[src/rtl/cnt_pkg.sv]
// Shared types and next-value helper for the modulo-N up/down counter family.
// Values are carried at CNT_MAXW bits so one helper serves every counter width.
package cnt_pkg;

   localparam int CNT_MAXW = 31;

   typedef logic [CNT_MAXW-1:0] cnt_val_t;
   typedef logic [CNT_MAXW:0]   cnt_mod_t;

   typedef enum logic {
      CNT_WRAP = 1'b0,
      CNT_SAT  = 1'b1
   } cnt_mode_e;

   typedef enum logic {
      CNT_DOWN = 1'b0,
      CNT_UP   = 1'b1
   } cnt_dir_e;

   typedef struct packed {
      logic     bnd;
      cnt_val_t nxt;
   } cnt_res_t;

   // A boundary event is any step attempted from the top or bottom of the range,
   // whether it wraps or is held by saturation.
   function automatic cnt_res_t cnt_next(input cnt_val_t  cur,
                                         input cnt_dir_e  up,
                                         input cnt_mode_e sat,
                                         input cnt_mod_t  mod);
      cnt_res_t res;
      cnt_val_t last;
      last    = cnt_val_t'(mod - cnt_mod_t'(1));
      res.bnd = 1'b0;
      res.nxt = cur;
      if (up == CNT_UP) begin
         if (cur >= last) begin
            res.bnd = 1'b1;
            res.nxt = (sat == CNT_SAT) ? last : '0;
         end else begin
            res.nxt = cur + cnt_val_t'(1);
         end
      end else begin
         if (cur == '0) begin
            res.bnd = 1'b1;
            res.nxt = (sat == CNT_SAT) ? '0 : last;
         end else begin
            res.nxt = cur - cnt_val_t'(1);
         end
      end
      return res;
   endfunction

endpackage

[src/rtl/mod_updown_cnt_dff_bank.sv]
// Parametrised register bank with asynchronous active-low reset to RST_VAL.
// Latency 1 cycle; no backpressure, captures d_i on every rising edge.
module dff_bank #(
   parameter int               WIDTH   = 1,
   parameter logic [WIDTH-1:0] RST_VAL = '0
) (
   input  logic             clk_i,
   input  logic             rst_ni,
   input  logic [WIDTH-1:0] d_i,
   output logic [WIDTH-1:0] q_o
);

   always_ff @(posedge clk_i or negedge rst_ni) begin
      if (!rst_ni) begin
         q_o <= RST_VAL;
      end else begin
         q_o <= d_i;
      end
   end

endmodule

[src/rtl/mod_updown_cnt.sv]
// Modulo-MOD up/down counter: load > enable > hold, wrap or saturate, tc pulse, sticky ovf.
// Latency 1 cycle from any input to outputs; no backpressure, all outputs registered.
module mod_updown_cnt
   import cnt_pkg::*;
#(
   parameter int          WIDTH     = 4,
   parameter int unsigned MOD       = 16,
   parameter int unsigned RESET_VAL = 0
) (
   input  logic             clk,
   input  logic             reset,
   input  logic             en,
   input  logic             up,
   input  logic             load,
   input  logic [WIDTH-1:0] load_val,
   input  logic             sat_mode,
   input  logic             clr_ovf,
   output logic [WIDTH-1:0] counter,
   output logic             tc,
   output logic             ovf
);

   localparam logic [WIDTH-1:0] LAST    = WIDTH'(MOD - 1);
   localparam logic [WIDTH-1:0] RST_CNT = WIDTH'(RESET_VAL);

   if (WIDTH < 1 || WIDTH > CNT_MAXW) begin : g_bad_width
      $error("mod_updown_cnt: WIDTH out of range");
   end
   if (MOD < 2 || longint'(MOD) > (longint'(1) << WIDTH)) begin : g_bad_mod
      $error("mod_updown_cnt: MOD must satisfy 2 <= MOD <= 2**WIDTH");
   end
   if (RESET_VAL >= MOD) begin : g_bad_rst
      $error("mod_updown_cnt: RESET_VAL must be below MOD");
   end

   logic [WIDTH-1:0] cnt_q, cnt_d;
   logic             tc_q, tc_d;
   logic             ovf_q, ovf_d;
   cnt_res_t         step;
   logic             unused_step;

   assign step        = cnt_next(cnt_val_t'(cnt_q), cnt_dir_e'(up),
                                 cnt_mode_e'(sat_mode), cnt_mod_t'(MOD));
   assign unused_step = ^step.nxt;

   // The boundary set is applied after the clear so a coincident clr_ovf loses.
   always_comb begin
      cnt_d = cnt_q;
      tc_d  = 1'b0;
      ovf_d = clr_ovf ? 1'b0 : ovf_q;
      if (load) begin
         cnt_d = (load_val > LAST) ? LAST : load_val;
      end else if (en) begin
         cnt_d = step.nxt[WIDTH-1:0];
         tc_d  = step.bnd;
         if (step.bnd) begin
            ovf_d = 1'b1;
         end
      end
   end

   dff_bank #(.WIDTH(WIDTH), .RST_VAL(RST_CNT)) u_cnt_reg (
      .clk_i  (clk),
      .rst_ni (reset),
      .d_i    (cnt_d),
      .q_o    (cnt_q)
   );

   dff_bank #(.WIDTH(1), .RST_VAL(1'b0)) u_tc_reg (
      .clk_i  (clk),
      .rst_ni (reset),
      .d_i    (tc_d),
      .q_o    (tc_q)
   );

   dff_bank #(.WIDTH(1), .RST_VAL(1'b0)) u_ovf_reg (
      .clk_i  (clk),
      .rst_ni (reset),
      .d_i    (ovf_d),
      .q_o    (ovf_q)
   );

   assign counter = cnt_q;
   assign tc      = tc_q;
   assign ovf     = ovf_q;

endmodule
[config.mk]
export PLATFORM = asap7
export DESIGN_NAME = mod_updown_cnt
export DESIGN_NICKNAME = d
export VERILOG_FILES = /design/src/rtl/cnt_pkg.sv /design/src/rtl/mod_updown_cnt_dff_bank.sv /design/src/rtl/mod_updown_cnt.sv
export SDC_FILE = /design/constraint.sdc
export NUM_CORES = 1
export LEC_CHECK = 0
export ABC_AREA = 1
export BUFFER_PORTS_ARGS = -buffer_cell BUFx2_ASAP7_75t_R
export CORE_UTILIZATION = 57
export CORNER = BC
export CTS_BUF_LIST = BUFx16f_ASAP7_75t_R
export DETAILED_ROUTE_END_ITERATION = 8
export GPL_ROUTABILITY_DRIVEN = 0
export GPL_TIMING_DRIVEN = 0
export PLACE_DENSITY = 0.95
export SYNTH_ARGS = -nofsm -noshare
export SYNTH_HDL_FRONTEND = slang
export SYNTH_HIERARCHICAL = 1
export SYNTH_MINIMUM_KEEP_SIZE = 0
export SYNTH_SLANG_ARGS = --single-unit
[constraint.sdc]
# times in ps, capacitances in fF
create_clock -name clk -period 360 [get_ports clk]
set_input_delay 18 -clock clk [delete_from_list [all_inputs] [get_ports clk]]
set_output_delay 18 -clock clk [all_outputs]
set_load 2 [all_outputs]
==> impl_metrics.toml, run 1 <==
[critical_path]
rr_worst_depth = 8
worstPathArrival_ps = 178
crit_top_cell = "INVx3"
path_buf_inv = 3
startpoint = "u_cnt_reg/q_o[0]$_DFF_PN0_"
worstPathMaxFanout = 8
r2r_end = "u_ovf_reg/q_o$_DFF_PN0_"
cpMaxStageDelayCell = "DFFASRHQNx1"
start_kind = "flop"
critPathKind = "flop to flop"
r2r_start = "u_cnt_reg/q_o[0]$_DFF_PN0_"
worst_setup_path_end_kind = "flop"
crit_required_ps = 382
critPathTopFamily = "flip-flops"
worstPathCellList = "INVx3 -> BUFx12f -> NOR2x2 -> NAND2x1 -> NOR2x1 -> OAI21x1 -> INVx3 -> AO21x2"
max_stage_delay_ps = 44
r2r_setup_slack_ps = 204

[clock_tree]
cts_tree = "built"
clockRootBuffer = "BUFx16f"
cts_sinks = 6
numCtsBuffers = 3
clk_latency_ps = 26
clockBufferDepth = 2
cts_resized = 0
htree_levels = 1
clkTransAtPathRegs_ps = 5

[yosys]
synth_ff_type = "DFFASRHQNx1"
synth-compound-area-share_pct = 26.1
synth-simple-area-share_pct = 29.6
yosysTopAreaCell = "DFFASRHQNx1"
synth-seq-cells = 6
synthTopCellsByArea = "DFFASRHQNx1 (25%), AOI21x1 (11%), NAND2x1 (11%)"
ys_types = 22
syn_area_per_cell_um2 = 0.120
synth_top_area_share_pct = 24.8
yosysMostFrequentCell = "NAND2x1"
ys_warn_count = 35
synth-seq-area-share_pct = 24.8
synth_xor_area_share_pct = 3.50
async_reset_ff_share_pct = 100
synthesis.area_um2 = 9.16
synth_comb_area_leader = "simple AND/OR/NAND/NOR gates"
yosys.area_share.adder_pct = 0
post_synth_most_frequent_cells = "NAND2x1 (11), AOI21x1 (9), INVx1 (8), OAI21x1 (8), INVx3 (7)"
synthCells = 76

[route]
m4_length_um = 17
wl_um = 176
routed-wl-m3_um = 89
drtIter0Drc = 0
drt-pass1-iter-count = 1
m2_length_um = 57
ant_nets = 0
wl_per_cell_um = 1.39
vias = 704
vias_per_cell = 5.54
drc_errors = 0

[finish]
layout-drive-gt1-share_pct = 42.4
antenna_cells = 0
nNetsFinal = 112
fillCellCount = 66
fin_util_pct = 82.6
syn_to_final_growth_pct = 34.4

[timing]
finalClockSkew_ps = 0.699
slew_headroom_pct = 85.6
hold_viol_final = 0
setup_viol = 0
clock.fmax_mhz = 6390
worstMarginPinSlew_ps = 46.0
slew_viol_final = 0
period_needed_ps = 156
rsz0062_at_grt = "false"
min_period_over_period_pct = 43.4
setup_tns_ps = 0

[floorplanning]
core-area_um2 = 14.9
die_w_um = 6.01
initial_core_util_pct = 61.4
die_h_um = 6.01
rows = 14
design.portCount = 17
dieArea_um2 = 36.1

[run]
cap_violations = 0

[worst_hold_path]
min_path_type = "primary input to asynchronous set/reset pin"

[grt]
overflow = 0
grt_usage_pct = 6.90
grt_max_degree = 9
grt_pass1_wl_um = 299
grt_pass1_vias = 708

[placement]
io_buffers = 16
hpwl_um = 123

[pwr]
pwr-share-seq_pct = 14.4
switchingPower_w = 0.0000446
p_int_w = 0.000116
power_density_nw_per_um2 = 13100
finalPower_w = 0.000161
peakVddDrop_uv = 4830
power_frac_comb_pct = 28.8
power.leakage_nw = 6.78
switching_share_pct = 27.8
clock_power_share_pct = 56.8

[status]
status = "finished, final reports clean"
-- power by group through the flow --
| stage | clock network [W] | logic (W) | registers, W |
|---|---|---|---|
| CTS | 0.0000916 | 0.0000461 | 0.0000231 |
| global placement | 0 | 0.0000450 | 0.0000233 |
| finish | 0.0000913 | 0.0000463 | 0.0000231 |
| floorplan | 0 | 0.0000367 | 0.0000232 |
| detailed placement | 0 | 0.0000455 | 0.0000233 |
| global route | 0.0000926 | 0.0000482 | 0.0000232 |
-- how the worst max path moves through the flow --
stage                                 end  slack [ps]  cells past startpoint
4_1_cts           u_ovf_reg/q_o$_DFF_PN0_         206                      8
3_3_place_gp   u_cnt_reg/q_o[2]$_DFF_PN0_         209                      7
6_report          u_ovf_reg/q_o$_DFF_PN0_         204                      8
2_1_floorplan  u_cnt_reg/q_o[2]$_DFF_PN0_         211                      7
5_1_grt           u_ovf_reg/q_o$_DFF_PN0_         198                      8
3_5_place_dp   u_cnt_reg/q_o[0]$_DFF_PN0_         208                      8
-- per-layer routing --
| layer | GRT usage, % | part of all wire, % | vias to the layer above |
|---|---|---|---|
| M1 | - | - | 272 |
| M4 | 3.62 | 9.7 | 12 |
| M6 | 0 | 0 | 0 |
| M3 | 14.2 | 51 | 43 |
| M5 | 3.85 | 6.8 | 0 |
| M2 | 12.2 | 32 | 377 |
| M7 | 0 | 0 | - |
-- logic make-up (layout without fill, tap and decap cells) --
group / count (synthesis) / after routing
xor gates and xnor gates: 2 / 2
other: 3 / 6
AOI/OAI and AO/OA: 21 / 21
and+or+nand+nor: 26 / 26
DFF: 6 / 6
buffers and inverters: 18 / 38
-- stage by stage --
step,instances,hold slack (ps),setup slack [ps],instance area (µm²)
2_1_floorplan,79,1.10,211,9.29
3_3_place_gp,123,20.9,209,11.3
3_5_place_dp,123,21.4,208,11.3
4_1_cts,127,2.10,206,12.3
5_1_grt,127,2.60,198,12.3
6_report,127,2.10,204,12.3
-- repair_timing --
item / 4_1_cts / 5_1_grt
endpoints found under the hold margin: 6 / 0
setup buffers: 0 / 0
hold buffers: 1 / 0
-- registers in the layout (all words and copies together), names as in the netlist --
name / count
u_cnt_reg/q_o: 4
u_ovf_reg/q_o: 1
u_tc_reg/q_o: 1
-- final cells by class --
class                           instances  area, µm²  share of cell area (%)
Multi-Input combinational cell         49       5.42                    44.1
Sequential cell                         6       2.27                    18.5
Timing Repair Buffer                   17       1.24                    10.1
Clock buffer                            3      0.962                    7.82
Inverter                               15      0.860                    6.99
Tap cell                               28      0.816                    6.64
Buffer                                  3      0.467                    3.79
Tie cell                                6      0.262                    2.13
-- layout by cell type (no fill, tap or decap), types with 3 or more instances in the layout --
cell type / Yosys / routed
AOI21x1: 9 / 9
OA21x2: 3 / 3
INVx1: 8 / 8
BUFx16f: 0 / 3
BUFx2: 0 / 17
NAND2x1: 11 / 11
INVx3: 7 / 7
NOR2x1: 6 / 6
OAI21x1: 8 / 8
DFFASRHQNx1: 6 / 6
TIEHIx1: 3 / 6
No activity file was read; power rests on OpenSTA's default activity.
==> inputs of run 2 (changes only) <==
--- a/config.mk
+++ b/config.mk
@@ -7,13 +7,13 @@
 export LEC_CHECK = 0
 export ABC_AREA = 1
 export BUFFER_PORTS_ARGS = -buffer_cell BUFx2_ASAP7_75t_R
-export CORE_UTILIZATION = 57
+export CORE_UTILIZATION = 53
 export CORNER = BC
 export CTS_BUF_LIST = BUFx16f_ASAP7_75t_R
 export DETAILED_ROUTE_END_ITERATION = 8
 export GPL_ROUTABILITY_DRIVEN = 0
 export GPL_TIMING_DRIVEN = 0
-export PLACE_DENSITY = 0.95
+export PLACE_DENSITY = 0.92
 export SYNTH_ARGS = -nofsm -noshare
 export SYNTH_HDL_FRONTEND = slang
 export SYNTH_HIERARCHICAL = 1
==> constraint.sdc (replaced) <==
# times in ps, capacitances in fF
create_clock -name clk -period 160 [get_ports clk]
set_input_delay 8 -clock clk [delete_from_list [all_inputs] [get_ports clk]]
set_output_delay 8 -clock clk [all_outputs]
set_load 2 [all_outputs]
==> run 2 against run 1 <==
Compared with the run above:
- die area grew 5.0%
- cell count grew 5.5%
- first-iteration DRC count grew 13
- combinational power grew 130%
- highest routed layer unchanged
- sequential power grew 130%
- sequential cell count is the same
- non-clock buffer count grew 5
- critical path depth is the same
- count of clock-buffer cells in the layout is the same
- power grew 130%
- clock power grew 120%
- critical endpoint is now u_cnt_reg/q_o[0]$_DFF_PN0_
- core utilization shrank 5.9 points
==> impl_metrics.toml, run 2 (same netlist as run 1, synthesis figures left out) <==
[finish]
multi_input_area_um2 = 5.42
largestRegisters = "u_cnt_reg/q_o (4), u_ovf_reg/q_o (1), u_tc_reg/q_o (1)"
layout_common_cells = "BUFx2 (22), NAND2x1 (11), AOI21x1 (9), OAI21x1 (8)"
layout_commonest_cell = "BUFx2"
antenna_cells = 0
largest_reg_flops = 4
layout-drive-gt1-share_pct = 46.2
ff_latch_area_um2 = 2.27
largest_register = "u_cnt_reg/q_o"
postLayoutCellArea_um2 = 12.7
fillCellCount = 93
nNetsFinal = 117
syn_to_final_growth_pct = 39.2

[timing]
hold_viol_final = 0
setup_tns_ps = 0
finalClockSkew_ps = 0.758
rsz0062_at_grt = "true"
clock.fmax_mhz = 6480
min_period_over_period_pct = 96.4
slew_viol_final = 0
slew_headroom_pct = 85.8
worstMarginPinSlew_ps = 45.5
period_needed_ps = 154
setup_viol = 0

[floorplanning]
die_h_um = 6.16
core-area_um2 = 16.6
initial_core_util_pct = 55.1
dieArea_um2 = 37.9
die_w_um = 6.16
design.portCount = 17
rows = 15

[critical_path]
r2r_setup_slack_ps = 6
crit_cells = 8
worstPathArrival_ps = 167
critPathKind = "flop to flop"
worst_setup_path_end_kind = "flop"
max_stage_delay_ps = 43
path_buf_inv = 2
worstPathMaxFanout = 6
cpMaxStageDelayCell = "DFFASRHQNx1"
start_kind = "flop"
critPathTopFamily = "simple AND/OR/NAND/NOR gates"
crit_required_ps = 172
r2r_end = "u_cnt_reg/q_o[0]$_DFF_PN0_"
worstPathCellList = "INVx3 -> BUFx4f -> NAND2x2 -> NOR2x2 -> NAND2x1 -> AOI21x1 -> NAND2x1 -> AOI21x1"
rr_worst_depth = 8
startpoint = "u_cnt_reg/q_o[1]$_DFF_PN0_"
crit_end = "u_cnt_reg/q_o[0]$_DFF_PN0_"
r2r_start = "u_cnt_reg/q_o[1]$_DFF_PN0_"

[route]
m4_length_um = 16
wl_um = 156
routed-wl-m3_um = 87
vias_per_cell = 4.93
ant_nets = 0
vias = 660
drc_errors = 0
wl_per_cell_um = 1.16
drt-pass1-iter-count = 2
drtIter0Drc = 13
m2_length_um = 50
top_layer_used = "M5"

[clock_tree]
clockRootBuffer = "BUFx16f"
clk_latency_ps = 26
cts_sinks = 6
postCtsSetupBuffers = 0
cts_tree = "built"
htree_levels = 1
numCtsBuffers = 3
clkTransAtPathRegs_ps = 5
clockBufferDepth = 2

[pwr]
p_int_w = 0.000263
clock_power_share_pct = 56.5
peakVddDrop_uv = 12800
power.leakage_nw = 7.01
switching_share_pct = 27.5
power_density_nw_per_um2 = 28500
switchingPower_w = 0.0000997
power_frac_comb_pct = 29.2
pwr-share-seq_pct = 14.4

[grt]
grt_pass1_wl_um = 282
grt_max_degree = 9
overflow = 0
grt_pass1_vias = 710
grt_usage_pct = 6.30

[status]
status = "finished, final reports clean"

[run]
cap_violations = 0

[worst_hold_path]
hp-start = "clr_ovf"
min_path_type = "primary input to flop"

[placement]
hpwl_um = 129
io_buffers = 16
placed_area_um2 = 11.3
[run 2: cell count changes in the layout (fill, tap and decap cells not counted), sizes merged]
cell,delta
BUF,+5
[run 2: power groups by stage]
stage / Clock [W] / Combinational (W) / Sequential, W
detailed placement: 0 / 0.000103 / 0.0000525
global route: 0.000208 / 0.000111 / 0.0000524
finish: 0.000205 / 0.000106 / 0.0000521
CTS: 0.000206 / 0.000106 / 0.0000521
floorplan: 0 / 0.0000826 / 0.0000522
global placement: 0 / 0.000101 / 0.0000524
[run 2: how the worst min path moves through the flow]
stage,end,slack [ps],cells past startpoint
after detailed placement,u_cnt_reg/q_o[3]$_DFF_PN0_,11,1
after global routing,u_ovf_reg/q_o$_DFF_PN0_,1,3
after global placement,u_cnt_reg/q_o[3]$_DFF_PN0_,11,1
final,u_ovf_reg/q_o$_DFF_PN0_,0.6,3
after floorplan,u_cnt_reg/q_o[0]$_DFF_PN0_,-9,0
after CTS,u_ovf_reg/q_o$_DFF_PN0_,0.09,3
[run 2: metal layers]
layer  global-route usage, %  vias up
M1                         -      281
M7                         0        -
M5                     0.728        0
M3                      14.2       25
M4                      4.14        5
M2                      11.4      349
M6                         0        0
[run 2: repair_timing]
action                     4_1_cts  5_1_grt
resized for setup                0        1
setup endpoints to repair        0        3
hold buffers                     6        0
hold endpoints to repair        10        0
[run 2: final cells by class]
cell class                      instances  area share, %
Buffer                                  3           3.66
Tap cell                               30           6.86
Timing Repair Buffer                   22           12.6
Clock buffer                            3           7.55
Tie cell                                6           2.06
Sequential cell                         6           17.8
Multi-Input combinational cell         49           42.6
Inverter                               15           6.86
[run 2: per-stage QoR]
step | total power [W] | cells | worst slack, ps | hold slack, ps | util (%)
floorplan | 0.000135 | 79 | 11.1 | -8.90 | -
global placement | 0.000154 | 125 | 8.79 | 11.2 | 68.2
CTS | 0.000364 | 134 | 6.50 | 0.0879 | 76.6
finish | 0.000363 | 134 | 5.69 | 0.562 | 76.7
global route | 0.000372 | 134 | -0.810 | 1.13 | 76.7
detailed placement | 0.000155 | 125 | 7.53 | 11.4 | 68.2
[run 2: worst register-to-register path, delay by kind of cell, from the launching register on]
kind	cells	stage delay [ps]
AND/OR/NAND/NOR	4	49
buffers and inverters	2	27
flip-flops	1	43
AO/OA/AOI/OAI	2	22
==> inputs of run 3 (changes only) <==
--- a/config.mk
+++ b/config.mk
@@ -13,6 +13,7 @@
 export DETAILED_ROUTE_END_ITERATION = 8
 export GPL_ROUTABILITY_DRIVEN = 0
 export GPL_TIMING_DRIVEN = 0
+export HOLD_SLACK_MARGIN = 2.0
 export PLACE_DENSITY = 0.92
 export SYNTH_ARGS = -nofsm -noshare
 export SYNTH_HDL_FRONTEND = slang
==> run 3 against run 2 <==
Compared with the run above:
- clock skew about the same
- first-iteration DRC count is 7.7% lower
- via count is 1.1% higher
- combinational power about the same
- cell count rose by 0.75%
- critical endpoint unchanged
- global-route usage up 0.12 points
- fmax barely moved
==> impl_metrics.toml, run 3 (same netlist as run 1, synthesis figures left out) <==
[pwr]
power_density_nw_per_um2 = 28400
power.leakage_nw = 7.05
switching_share_pct = 27.5
pwr-share-seq_pct = 14.3
peakVddDrop_uv = 13700
power_frac_comb_pct = 29.3
p_int_w = 0.000264
finalPower_w = 0.000364
clock_power_share_pct = 56.4
switchingPower_w = 0.000100

[critical_path]
startpoint = "u_cnt_reg/q_o[1]$_DFF_PN0_"
critPathTopFamily = "simple AND/OR/NAND/NOR gates"
max_stage_delay_ps = 43
worstPathArrival_ps = 167
cpMaxStageDelayCell = "DFFASRHQNx1"
path_buf_inv = 2
worst_setup_path_end_kind = "flop"
worstPathMaxFanout = 6
r2r_start = "u_cnt_reg/q_o[1]$_DFF_PN0_"
critPathKind = "flop to flop"
start_kind = "flop"
worstPathCellList = "INVx3 -> BUFx4f -> NAND2x2 -> NOR2x2 -> NAND2x1 -> AOI21x1 -> NAND2x1 -> AOI21x1"
crit_required_ps = 172

[timing]
hold_viol_final = 0
finalClockSkew_ps = 0.752
worstMarginPinSlew_ps = 45.5
setup_ws_ps = 5.67
slew_viol_final = 0
slew_headroom_pct = 85.8
rsz0062_at_grt = "true"
min_period_over_period_pct = 96.5
period_needed_ps = 154
setup_tns_ps = 0
setup_viol = 0
clock.fmax_mhz = 6480

[finish]
largestRegisters = "u_cnt_reg/q_o (4), u_ovf_reg/q_o (1), u_tc_reg/q_o (1)"
syn_to_final_growth_pct = 40.0
nNetsFinal = 118
stdcell_count = 135
largest_register = "u_cnt_reg/q_o"
largest_reg_flops = 4
antenna_cells = 0
layout_common_cells = "BUFx2 (23), NAND2x1 (11), AOI21x1 (9), OAI21x1 (8)"
layout_commonest_cell = "BUFx2"
layout-drive-gt1-share_pct = 46.7

[grt]
overflow = 0
grt_pass1_vias = 718
grt_usage_pct = 6.42
grt_pass1_wl_um = 287
grt_max_degree = 9

[floorplanning]
initial_core_util_pct = 55.1
rows = 15
die_h_um = 6.16
design.portCount = 17
dieArea_um2 = 37.9
core-area_um2 = 16.6
die_w_um = 6.16

[run]
cap_violations = 0

[clock_tree]
clk_latency_ps = 26
cts_tree = "built"
clockRootBuffer = "BUFx16f"
cts_sinks = 6
clkTransAtPathRegs_ps = 5
numCtsBuffers = 3
htree_levels = 1
clockBufferDepth = 2

[route]
drc_errors = 0
vias_per_cell = 4.94
vias = 667
wl_um = 159
drt-pass1-iter-count = 2
wl_per_cell_um = 1.18
drtIter0Drc = 12
ant_nets = 0

[worst_hold_path]
hp-start = "load"
min_path_type = "primary input to flop"

[status]
status = "finished, final reports clean"

[placement]
hpwl_um = 129
dp_cells = 125
io_buffers = 16
place_ws_ps = 7.53
==> run 3: changes by cell type in the layout (fill, tap and decap cells not counted) <==
cell	before	now
BUFx2	22	23
==> run 3: power groups by stage <==
stage | Combinational, W | Sequential [W] | Clock (W)
2_1_floorplan | 0.0000826 | 0.0000522 | 0
3_3_place_gp | 0.000101 | 0.0000524 | 0
3_5_place_dp | 0.000103 | 0.0000525 | 0
4_1_cts | 0.000107 | 0.0000521 | 0.000206
5_1_grt | 0.000112 | 0.0000524 | 0.000208
6_report | 0.000106 | 0.0000521 | 0.000205
==> run 3: routing by layer <==
layer	vias up	routed length, µm	global-route usage (%)
M6	0	0	0
M3	25	90	14.7
M1	283	-	-
M2	354	50	11.4
M5	0	1	0.728
M7	-	0	0
M4	5	16	4.14
==> run 3: timing repair <==
| action | 4_1_cts | 5_1_grt |
|---|---|---|
| setup endpoints to repair | 0 | 3 |
| hold buffers | 7 | 0 |
| setup buffers | 0 | 0 |
| gates resized for setup | 0 | 1 |
| endpoints found under the hold margin | 11 | 0 |
==> run 3: through the flow <==
step / cell area (µm²) / util, % / hold WS (ps)
after CTS: 12.8 / 77.0 / 2.59
after detailed placement: 11.3 / 68.2 / 11.4
final: 12.8 / 77.1 / 2.68
after global placement: 11.3 / 68.2 / 11.2
after global routing: 12.8 / 77.1 / 4.07
after floorplan: 9.29 / - / -8.90
==> run 3: final timing paths <==
path	slack, ps	end	cells after the start
worst max-delay path	6	u_cnt_reg/q_o[0]$_DFF_PN0_	8
worst min-delay path	3	u_cnt_reg/q_o[0]$_DFF_PN0_	3
worst max register to register	6	u_cnt_reg/q_o[0]$_DFF_PN0_	8
min in group asynchronous	4	u_cnt_reg/q_o[2]$_DFF_PN0_	3
max in group asynchronous	148	u_cnt_reg/q_o[1]$_DFF_PN0_	3
worst min register to register	53	u_ovf_reg/q_o$_DFF_PN0_	2
==> run 3: worst min-delay path, stage by stage <==
cell and delay [ps]:
BUFx2 16, AOI21x1 8, AOI21x1 7
==> run 3: cell type report <==
class | count | area [µm²]
plain buffers | 3 | 0.467
repair buffers | 23 | 1.68
multi-input cells | 49 | 5.42
flip-flops and latches | 6 | 2.27
fillers | 92 | 3.81
inverters | 15 | 0.875
well taps | 30 | 0.875
clock buffers | 3 | 0.962
tie cells | 6 | 0.262
